File: src/rtl/fetch_unit_pkg.sv
// Shared processor package: fetch FSM state type, bubble instruction value
// and the sequential PC increment used by the fetch stage.
package fetch_unit_pkg;

  // FETCH   : request outstanding at pc, result is usable
  // DISCARD : request outstanding at pc, result must be thrown away (redirect pending)
  // HOLD    : word captured while decode stalled; no request outstanding
  typedef enum logic [1:0] {
    FETCH   = 2'd0,
    DISCARD = 2'd1,
    HOLD    = 2'd2
  } fetch_state_t;

  // Instruction presented to decode on bubbles
  localparam logic [31:0] NOP_INST = 32'h0000_0000;

  // Byte distance between sequential instructions
  localparam int unsigned PC_INC = 4;

  // A memory request is outstanding in every state except HOLD
  function automatic logic state_requests(input fetch_state_t s);
    return (s != HOLD);
  endfunction

endpackage

File: src/rtl/fetch_unit_register.sv
// Generic write-enabled register with synchronous active-high reset.
module fetch_unit_register #(
  parameter int            W         = 32,
  parameter logic [W-1:0]  RESET_VAL = '0
) (
  input  logic         clk,
  input  logic         rst,
  input  logic         wen,
  input  logic [W-1:0] in,
  output logic [W-1:0] out
);

  // Reset wins over write-enable; otherwise load when enabled
  always_ff @(posedge clk) begin
    if (rst) begin
      out <= RESET_VAL;
    end else if (wen) begin
      out <= in;
    end
  end

endmodule

File: src/rtl/fetch_unit.sv
// Instruction fetch stage: drives a single-outstanding-request instruction
// memory port, absorbs decode stalls in a one-word hold buffer and handles
// execute-stage redirects, including ones that arrive while a request is
// still in flight (the late response is discarded).
module fetch_unit
  import fetch_unit_pkg::*;
#(
  parameter int           N        = 32,
  parameter logic [N-1:0] RESET_PC = '0,
  parameter logic [N-1:0] NOP      = N'(NOP_INST)
) (
  input  logic         clk,
  input  logic         rst,
  input  logic         stall_D,
  input  logic         branch_taken_E,
  input  logic [N-1:0] branch_target_E,
  output logic         imem_req,
  output logic [N-1:0] imem_addr,
  input  logic         imem_ack,
  input  logic [N-1:0] imem_rdata,
  output logic [N-1:0] inst_F,
  output logic [N-1:0] pc_F,
  output logic [N-1:0] pc_plus4_F,
  output logic         valid_F,
  output logic         fetch_busy
);

  fetch_unit_pkg::fetch_state_t r_state;
  fetch_unit_pkg::fetch_state_t w_state_next;

  logic [N-1:0] r_pc;
  logic [N-1:0] r_hold;
  logic [N-1:0] r_redirect;

  logic [N-1:0] w_pc_next;
  logic         w_pc_wen;
  logic [N-1:0] w_hold_next;
  logic         w_hold_wen;
  logic [N-1:0] w_redirect_next;
  logic         w_redirect_wen;

  logic [N-1:0] w_pc_plus4;
  logic         w_ack;

  // Sequential successor; wraps naturally at N bits
  assign w_pc_plus4 = r_pc + N'(PC_INC);

  // Request is suppressed in reset and while holding a word
  assign imem_req   = ~rst & state_requests(r_state);
  assign imem_addr  = r_pc;
  // Acks that arrive without an outstanding request are meaningless
  assign w_ack      = imem_ack & imem_req;
  assign fetch_busy = imem_req & ~imem_ack;

  assign pc_F       = r_pc;
  assign pc_plus4_F = w_pc_plus4;

  fetch_unit_register #(.W(N), .RESET_VAL(RESET_PC)) u_pc_reg (
    .clk (clk),
    .rst (rst),
    .wen (w_pc_wen),
    .in  (w_pc_next),
    .out (r_pc)
  );

  fetch_unit_register #(.W(N), .RESET_VAL(NOP)) u_hold_reg (
    .clk (clk),
    .rst (rst),
    .wen (w_hold_wen),
    .in  (w_hold_next),
    .out (r_hold)
  );

  fetch_unit_register #(.W(N), .RESET_VAL('0)) u_redirect_reg (
    .clk (clk),
    .rst (rst),
    .wen (w_redirect_wen),
    .in  (w_redirect_next),
    .out (r_redirect)
  );

  // FSM state register
  always_ff @(posedge clk) begin
    if (rst) begin
      r_state <= FETCH;
    end else begin
      r_state <= w_state_next;
    end
  end

  // Next-state, register updates and decode-facing outputs.
  // Redirects always outrank the decode stall.
  always_comb begin
    w_state_next    = r_state;
    w_pc_wen        = 1'b0;
    w_pc_next       = w_pc_plus4;
    w_hold_wen      = 1'b0;
    w_hold_next     = imem_rdata;
    w_redirect_wen  = 1'b0;
    w_redirect_next = branch_target_E;
    inst_F          = NOP;
    valid_F         = 1'b0;

    if (!rst) begin
      unique case (r_state)
        FETCH: begin
          if (w_ack) begin
            if (branch_taken_E) begin
              // Word is on the wrong path: drop it and refetch at the target
              w_pc_wen  = 1'b1;
              w_pc_next = branch_target_E;
            end else if (!stall_D) begin
              inst_F   = imem_rdata;
              valid_F  = 1'b1;
              w_pc_wen = 1'b1;
            end else begin
              // Decode cannot take it now: park the word, keep pc
              inst_F       = imem_rdata;
              valid_F      = 1'b1;
              w_hold_wen   = 1'b1;
              w_state_next = HOLD;
            end
          end else if (branch_taken_E) begin
            // Request can't be cancelled; remember where to go once it lands
            w_redirect_wen = 1'b1;
            w_state_next   = DISCARD;
          end
        end

        DISCARD: begin
          // A younger redirect supersedes the remembered one
          if (branch_taken_E) begin
            w_redirect_wen = 1'b1;
          end
          if (w_ack) begin
            w_pc_wen     = 1'b1;
            w_pc_next    = branch_taken_E ? branch_target_E : r_redirect;
            w_state_next = FETCH;
          end
        end

        HOLD: begin
          inst_F  = r_hold;
          valid_F = 1'b1;
          if (branch_taken_E) begin
            w_pc_wen     = 1'b1;
            w_pc_next    = branch_target_E;
            w_state_next = FETCH;
          end else if (!stall_D) begin
            w_pc_wen     = 1'b1;
            w_state_next = FETCH;
          end
        end

        default: begin
          w_state_next = FETCH;
        end
      endcase
    end
  end

endmodule

File: config.mk
export PLATFORM = ihp-sg13g2
export DESIGN_NAME = fetch_unit
export DESIGN_NICKNAME = d
export VERILOG_FILES = /design/src/rtl/fetch_unit_pkg.sv /design/src/rtl/fetch_unit_register.sv /design/src/rtl/fetch_unit.sv
export SDC_FILE = /design/constraint.sdc
export NUM_CORES = 1
export LEC_CHECK = 0
export BUFFER_PORTS_ARGS = -buffer_cell sg13g2_buf_4
export CELL_PAD_IN_SITES_DETAIL_PLACEMENT = 1
export CELL_PAD_IN_SITES_GLOBAL_PLACEMENT = 1
export CORE_MARGIN = 22
export CORE_UTILIZATION = 44
export DETAILED_ROUTE_END_ITERATION = 6
export GPL_ROUTABILITY_DRIVEN = 0
export PLACE_DENSITY = 0.95
export SYNTH_ARGS = -nofsm -noshare
export SYNTH_HDL_FRONTEND = slang
export SYNTH_SLANG_ARGS = --single-unit
File: constraint.sdc
create_clock -name clk -period 3.27 [get_ports clk]
set_input_delay 0.1635 -clock clk [delete_from_list [all_inputs] [get_ports clk]]
set_output_delay 0.1635 -clock clk [all_outputs]
set_load 0.02 [all_outputs]
==> results of run 1 <==
## worst max-delay path: stages (launching register included)
cell and delay (ns):
dfrbpq_1 0.26, nand4_1 0.45, nor3_1 0.48, and4_1 0.37, nand3_1 0.20, xnor2_1 0.16
buf_4 0.15
## placed cells by master, fill, tap and decap left out, types with 4 or more instances in the layout
cell type and n:
a21o_1 11, a21oi_1 41, a221oi_1 35, a22oi_1 41, and2_1 11, and4_1 4, buf_1 68, buf_16 16
buf_4 199, dfrbpq_1 98, inv_1 29, mux2_1 35, nand2_1 98, nand2b_1 9, nand3_1 15, nand3b_1 6
nand4_1 7, nor2_1 48, nor2b_1 42, nor3_1 14, o21ai_1 32, tiehi 98, xnor2_1 22, xor2_1 7
## path summary, 6_finish.rpt
check,slack [ns],end,depth (start not counted)
worst min-delay path,0.04,u_hold_reg.out[27],3
worst min register to register,0.30,u_hold_reg.out[24],2
worst max-delay path,0.73,pc_plus4_F[31],6
worst max register to register,1.10,u_pc_reg.out[31],6
## routing by layer
| layer | vias up | share of wire [%] |
|---|---|---|
| Metal5 | - | 0 |
| Metal3 | 151 | 40 |
| Metal2 | 2772 | 57 |
| Metal4 | 0 | 2.9 |
| Metal1 | 2970 | - |
## flip-flops by register name (all words and copies together), names as in the netlist
signal,count
u_hold_reg.out,32
r_state,2
u_pc_reg.out,32
u_redirect_reg.out,32
## final cells by class
class / count / area [um2] / area share (%)
clock buffers: 17 / 749 / 5.04
clock inverters: 14 / 76.2 / 0.513
repair buffers: 267 / 3380 / 22.8
tie cells: 98 / 711 / 4.79
flip-flops and latches: 98 / 4800 / 32.3
inverters: 15 / 81.6 / 0.550
multi-input cells: 488 / 5050 / 34.0
## cell families (layout without fill, tap and decap cells)
kind of cell              count (synthesis)  count (layout)  synth area share [%]
and+or+nand+nor                         264             264                  20.7
muxes                                    35              35                  5.86
DFF                                      98              98                  44.3
buffers and inverters                   117             313                  8.98
AOI/OAI and AO/OA                       160             160                  16.2
xor gates and xnor gates                 29              29                  3.89
other                                     1              98                0.0670
## Yosys cell counts, drive strengths merged
| library cell | count |
|---|---|
| o21ai | 32 |
| or2 | 1 |
| nor2b | 42 |
| nand2 | 98 |
| a22oi | 41 |
| a221oi | 35 |
| or3 | 1 |
| xor2 | 7 |
| tiehi | 1 |
| nand3 | 15 |
| nand3b | 6 |
| nor2 | 48 |
| dfrbpq | 98 |
| mux2 | 35 |
| inv | 15 |
| nor3 | 14 |
| nor4 | 5 |
| and3 | 3 |
| xnor2 | 22 |
| a21oi | 41 |
| and2 | 11 |
| and4 | 4 |
| buf | 102 |
| nand4 | 7 |
| nand2b | 9 |
| a21o | 11 |
## per-stage QoR
stage | util, % | instances
2_1_floorplan | - | 801
6_report | 61.3 | 997
3_3_place_gp | 57.9 | 966
3_5_place_dp | 57.9 | 966
5_1_grt | 61.3 | 997
4_1_cts | 61.3 | 997
## where the power goes
part / internal (W) / switching (W) / total [W]
Combinational: 0.000184 / 0.000205 / 0.000389
Clock: 0.000745 / 0.000378 / 0.00112
Sequential: 0.00169 / 0.0000381 / 0.00173
==> impl_metrics.yaml, run 1 <==
timing:
  fin_crit_sh_pct: 77.7
  finalSetupViolCount: 0
  hold_viol: 0
  timing.final.crit_period_ns: 2.54
  skew_ns: 0.00384
  fin_hold_ws_ns: 0.0379
  max_freq_ghz: 0.394
  setup_ws_ns: 0.729
  drv_fanout: 1
  finalMaxSlewViolations: 0
  rsz0062_at_grt: "no"
  fin_tns_setup_ns: 0
  worstMarginPinSlew_ns: 0.473
  relSlewSlack_pct: 81.1
yosys:
  synthCells: 704
  ys.warnings.count: 1
  ys_seq_elements: 98
  yosysTopAreaCell: "dfrbpq_1"
  synth_cell_type_count: 30
  synth_top_area_share_pct: 44.3
  synthesis.area_mm2: 0.0108
  ys_seq_area_share_pct: 44.3
  synthTopCellsByArea: "dfrbpq_1 (44%), nand2_1 (6.6%), mux2_1 (5.9%), buf_1 (5.0%), a221oi_1 (4.7%)"
  postSynthAreaPerCell_um2: 15.4
global_routing:
  grtUsagemetal4_pct: 0
  grt_pass1_vias: 6086
  use_metal2_pct: 27.4
  grt.busiest_layer: "Metal2"
  grtUsagemetal3_pct: 14.1
  grtUsageTotal_pct: 9.99
  antenna_found_initial: 0
  grt_max_degree: 17
  globalRoute.totalOverflow: 0
  grt_pass1_wl_mm: 45.4
die:
  core-area_mm2: 0.0243
  die_area_mm2: 0.0404
  initial_utilization_pct: 44.7
  io_pins: 200
  well_tap_count: 0
  num_rows: 41
  die_x_um: 201
  die_y_um: 201
power_and_ir_drop:
  ir_drop_mv: 2.50
  leakage_nw: 588
  cellPowerDensity_mw_per_mm2: 218
  power_w: 0.00324
placed_design:
  postPlaceCellArea_mm2: 0.0140
  pre_cts_slack_ns: 1.15
  portBuffers: 199
  hpwl_mm: 24.6
route:
  wl_per_cell_um: 30.3
  wirelength_mm: 30.3
  drt-pass1-iter-count: 5
  antenna_left: 0
  drc: 0
  wl_metal3_mm: 12.1
  drt-vias-per-instance: 5.91
  dr.first_iter.drc_count: 332
  vias: 5893
  drt-metal2-wl_mm: 17.3
  metal4_length_um: 868
cts:
  ctsRootBufferMaster: "buf_8"
  clk_latency_ns: 0.30
  tritoncts: "done"
  path_clk_slew_ns: 0.03
  cts_buffer_depth: 2
  post-cts-setup-buffer-count: 0
  numCtsBuffers: 17
  ctsResizeCount: 0
  htreeDepth: 4
  postCtsHoldBufs: 0
  clock_sinks: 98
critical_path:
  cp-startpoint: "u_pc_reg.out[4]"
  worst-path-max-fanout: 7
  cp.arrival_ns: 2.38
  r2r_start: "u_pc_reg.out[4]"
  crit_type: "flop to primary output"
  required_ns: 3.11
  critPathCaptureType: "primary output"
  startpoint_type: "flop"
final_layout:
  nets: 1054
  drive_above_1_share_pct: 22.0
  n_antenna_cell: 0
  fin_area_mm2: 0.0149
  area_growth_pct: 37.1
  n_fill_cell: 1646
flow_run:
  max_cap_viol_count: 0
outcome:
  violations: "fanout limit"
  status: "finished with violations"
worst_hold_path:
  min_from: "imem_rdata[27]"
  hp-class: "input port to flop"
No activity file was read; power rests on OpenSTA's default activity.
==> run 2: changes to the inputs <==
Settings changed: CORE_UTILIZATION 44 to 37, PLACE_DENSITY 0.95 to 0.85.
Clock period 3.27 ns to 2.3 ns, I/O delays scaled along.
==> run 2 against run 1 <==
  * The run still ends with fanout limit unresolved
  * Critical path depth stayed put
  * Highest routed layer unchanged
  * Critical endpoint unchanged
  * Cell count is 5.7% higher
  * Die area is 15% higher
==> impl_metrics.yaml, run 2 (same netlist as run 1, synthesis figures left out) <==
global_routing:
  antenna_found_initial: 0
  grt_pass1_vias: 6517
  grt_max_degree: 17
  grt_pass1_wl_mm: 48.0
  grtUsageTotal_pct: 9.21
  globalRoute.totalOverflow: 0
timing:
  fin_tns_setup_ns: 0
  max_freq_ghz: 0.486
  fin_crit_sh_pct: 89.5
  rsz0062_at_grt: "no"
  drv_fanout: 1
  skew_ns: 0.0110
  relSlewSlack_pct: 82.1
  worstMarginPinSlew_ns: 0.450
  timing.final.crit_period_ns: 2.06
  hold_viol: 0
  finalSetupViolCount: 0
  fin_hold_ws_ns: 0.0137
  finalMaxSlewViolations: 0
route:
  wl_per_cell_um: 29.9
  metal4_length_um: 524
  drt-metal2-wl_mm: 16.9
  wirelength_mm: 31.5
  drt-pass1-iter-count: 4
  drc: 0
  wl_metal3_mm: 14.1
  drt-vias-per-instance: 5.68
  antenna_left: 0
  dr.first_iter.drc_count: 274
  vias: 5988
cts:
  path_clk_slew_ns: 0.03
  clk_latency_ns: 0.30
  htreeDepth: 4
  tritoncts: "done"
  clock_sinks: 98
  cts_buffer_depth: 2
  numCtsBuffers: 17
  ctsRootBufferMaster: "buf_8"
power_and_ir_drop:
  ir_drop_mv: 6.33
  combPwrFrac_pct: 13.0
  power_switching_share_pct: 19.4
  clockPowerShare_pct: 34.5
  power.internal_w: 0.00377
  leakage_nw: 856
  p_seq_share_pct: 52.5
  p_sw_w: 0.000910
  cellPowerDensity_mw_per_mm2: 298
die:
  die_area_mm2: 0.0463
  well_tap_count: 0
  io_pins: 200
  num_rows: 45
  core-area_mm2: 0.0291
  die_x_um: 215
  die_y_um: 215
  initial_utilization_pct: 37.3
final_layout:
  layout_commonest_cell: "buf_4"
  n_antenna_cell: 0
  final_util_pct: 54.1
  multi_input_area_mm2: 0.00506
  area_growth_pct: 45.2
  final_cell_mix: "buf_4 (200), nand2_1 (98), dfrbpq_1 (98), tiehi (98), buf_1 (72)"
  ff_latch_area_mm2: 0.00480
  largestRegisters: "u_hold_reg.out: 32 flops, u_pc_reg.out: 32 flops, u_redirect_reg.out: 32 flops"
  nets: 1111
  n_fill_cell: 1950
  drive_above_1_share_pct: 21.3
critical_path:
  cp_top_family: "simple AND/OR/NAND/NOR gates"
  startpoint_type: "flop"
  cp_slowest_cell: "and4_1"
  max_stage_delay_ns: 0.31
  cp_common_cell: "nand3_1"
  required_ns: 2.18
  crit_type: "flop to primary output"
  cp.arrival_ns: 1.94
  path_cells: "nand3_1 -> nor4_2 -> and4_1 -> nand3_1 -> xnor2_1 -> buf_4"
  critical_path_buf_inv_count: 1
  critPathCaptureType: "primary output"
  worst-path-max-fanout: 8
placed_design:
  portBuffers: 199
  hpwl_mm: 24.2
outcome:
  violations: "fanout limit"
  status: "finished with violations"
worst_hold_path:
  hp-class: "input port to flop"
flow_run:
  max_cap_viol_count: 0
==> run 2: cell count changes in the layout (fill, tap and decap cells not counted), sizes merged <==
| cell | before | now |
|---|---|---|
| dlygate4sd3 | 0 | 49 |
| buf | 284 | 292 |
==> run 2: final timing paths <==
path	startpoint	to	slack (ns)	cells after the start
max	u_pc_reg.out[14]	pc_plus4_F[31]	0.24	6
min	imem_rdata[9]	u_hold_reg.out[9]	0.01	3
max reg2reg	u_pc_reg.out[14]	u_pc_reg.out[31]	0.54	6
min reg2reg	u_hold_reg.out[31]	u_hold_reg.out[31]	0.30	2
==> run 2: timing repair <==
action / in CTS / in global routing
setup endpoints to repair: 0 / 1
resized for setup: 0 / 1
setup buffers: 0 / 0
hold buffers: 49 / 0
hold endpoints to repair: 49 / 0
==> run 2: tightest hold or removal path: stages <==
cell	delay [ns]
buf_4	0.06
nand2_1	0.04
a21oi_1	0.06
==> run 2: per-layer routing <==
layer	track usage [%]	up-vias	share of wire (%)
Metal5	0	-	0
Metal4	0.176	0	1.7
Metal3	14.2	58	45
Metal2	23.6	2840	54
Metal1	-	3090	-
==> run 2: layout make-up <==
cell class | count | share of cell area (%)
Sequential cell | 98 | 30.5
Tie cell | 98 | 4.52
Clock buffer | 17 | 4.76
Inverter | 15 | 0.519
Clock inverter | 14 | 0.484
Timing Repair Buffer | 324 | 27.0
Multi-Input combinational cell | 488 | 32.2
==> run 2: power by group through the flow <==
stage / sequential (W) / clock (W) / combinational, W
after floorplan: 0.00248 / 0 / 0.000289
after global placement: 0.00248 / 0 / 0.000544
after detailed placement: 0.00248 / 0 / 0.000551
after CTS: 0.00246 / 0.00165 / 0.000608
after global routing: 0.00247 / 0.00172 / 0.000660
final: 0.00246 / 0.00162 / 0.000609
==> run 2: stage by stage <==
step	setup WS, ns	cells	cell area (um2)	power (W)
floorplan	0.768	801	11500	0.00276
global placement	0.527	974	14100	0.00302
detailed placement	0.482	974	14100	0.00303
CTS	0.129	1054	15700	0.00472
global route	0.0914	1054	15700	0.00484
finish	0.241	1054	15700	0.00469
==> run 3: changes to the inputs <==
Settings changed: GPL_TIMING_DRIVEN from default to 0, SLEW_MARGIN from default to 20.
==> run 3 against run 2 <==
  * The run still ends with fanout limit unresolved
  * Cell count grew 7.3%
  * Via count is 10% higher
  * Utilization grew 2.5 points
  * Fmax is 3.6% lower
  * Non-clock buffer count increased by 77
  * Sequential share of layout area is 1.3 points lower
  * Power is 1.6% higher
  * Count of clock-buffer cells in the layout unchanged
  * Critical endpoint is now pc_plus4_F[25]
==> impl_metrics.yaml, run 3 (same netlist as run 1, synthesis figures left out) <==
outcome:
  status: "finished with violations"
  violations: "fanout limit"
die:
  io_pins: 200
  die_y_um: 215
  initial_utilization_pct: 37.3
  num_rows: 45
  well_tap_count: 0
  die_x_um: 215
  die_area_mm2: 0.0463
  core-area_mm2: 0.0291
global_routing:
  grt_pass1_wl_mm: 54.7
  grtUsageTotal_pct: 10.8
  antenna_found_initial: 0
  globalRoute.totalOverflow: 0
  grt_max_degree: 17
  grt_pass1_vias: 6924
critical_path:
  cp_common_cell: "buf_2"
  startpoint_type: "flop"
  required_ns: 2.18
  cp.arrival_ns: 2.02
  critPathCaptureType: "primary output"
  cp_slowest_cell: "dfrbpq_1"
  crit_type: "flop to primary output"
  max_stage_delay_ns: 0.21
  path_cells: "buf_8 -> buf_1 -> nand4_1 -> buf_2 -> nor3_1 -> buf_2 -> buf_2 -> nand4_1 -> xnor2_1 -> buf_4"
  worst-path-max-fanout: 8
cts:
  path_clk_slew_ns: 0.03
  clk_latency_ns: 0.30
  htreeDepth: 4
  clock_sinks: 98
  tritoncts: "done"
  numCtsBuffers: 17
  ctsRootBufferMaster: "buf_8"
  cts_buffer_depth: 2
  post-cts-setup-buffer-count: 0
worst_hold_path:
  hp-class: "input port to flop"
power_and_ir_drop:
  ir_drop_mv: 5.91
  cellPowerDensity_mw_per_mm2: 289
  power_w: 0.00476
  leakage_nw: 799
timing:
  fin_hold_ws_ns: 0.0178
  skew_ns: 0.00717
  max_freq_ghz: 0.468
  drv_fanout: 1
  fin_crit_sh_pct: 92.9
  finalSetupViolCount: 0
  hold_viol: 0
  relSlewSlack_pct: 79.7
  finalMaxSlewViolations: 0
  rsz0062_at_grt: "no"
  fin_tns_setup_ns: 0
  worstMarginPinSlew_ns: 0.509
  timing.final.crit_period_ns: 2.14
  setup_ws_ns: 0.163
route:
  vias: 6596
  drt-vias-per-instance: 5.83
  drc: 0
  wl_per_cell_um: 33.0
  wirelength_mm: 37.3
  drt-pass1-iter-count: 4
  antenna_left: 0
  dr.first_iter.drc_count: 369
final_layout:
  layout_commonest_cell: "buf_4"
  n_antenna_cell: 0
  nets: 1188
  final_cell_mix: "buf_4 (202), buf_1 (120), nand2_1 (98), dfrbpq_1 (98), tiehi (98)"
  ff_latch_area_mm2: 0.00480
  n_fill_cell: 1992
  drive_above_1_share_pct: 21.8
  multi_input_area_mm2: 0.00505
  area_growth_pct: 51.9
  largestRegisters: "u_hold_reg.out: 32 flops, u_pc_reg.out: 32 flops, u_redirect_reg.out: 32 flops"
placed_design:
  hpwl_mm: 28.4
  portBuffers: 197
  pre_cts_slack_ns: 0.152
flow_run:
  max_cap_viol_count: 0
-- run 3: path summary, 6_finish.rpt --
kind | startpoint | end | slack [ns] | cells after the start
worst max-delay path | u_pc_reg.out[2] | pc_plus4_F[25] | 0.16 | 10
worst min-delay path | branch_target_E[0] | u_redirect_reg.out[0] | 0.02 | 2
worst max register to register | r_state[1] | u_pc_reg.out[24] | 0.20 | 11
worst min register to register | u_hold_reg.out[12] | u_hold_reg.out[12] | 0.30 | 2
-- run 3: metrics by stage --
stage / cells / util (%) / instance area [um2]
floorplan: 801 / - / 11500
global placement: 998 / 49.5 / 14400
detailed placement: 1046 / 50.7 / 14700
CTS: 1127 / 56.4 / 16400
global route: 1131 / 56.6 / 16500
finish: 1131 / 56.6 / 16500
-- run 3: timing repair --
item / in CTS / in global routing
endpoints found under the setup margin: 0 / 5
endpoints found under the hold margin: 50 / 4
resized for setup: 0 / 2
hold buffers: 50 / 4
-- run 3: report_power, final --
part	internal [W]	switching (W)
clock network	0.00106	0.000558
registers	0.00241	0.0000494
logic	0.000342	0.000342
total	0.00381	0.000949
-- run 3: cell type report --
type	instances	area share, %
buffer	102	5.41
clock buffer	17	4.55
clock inverter	14	0.463
inverter	15	0.496
multi-input combinational	488	30.7
sequential	98	29.2
tie	98	4.32
timing repair buffer	299	24.9
-- run 3: per-layer routing --
| metal | wire [um] | track usage [%] | share of wire [%] | vias up |
|---|---|---|---|---|
| Metal1 | - | - | - | 3255 |
| Metal2 | 19800 | 27.8 | 53 | 3154 |
| Metal3 | 16000 | 16.3 | 43 | 187 |
| Metal4 | 1530 | 0.548 | 4.1 | 0 |
| Metal5 | 0 | 0 | 0 | - |
-- run 3: critical path, delay by kind of cell, from the launching register on --
family / cells / cell delay, ns
and+or+nand+nor: 3 / 0.46
DFF: 1 / 0.21
xor gates and xnor gates: 1 / 0.17
buffers and inverters: 6 / 0.87
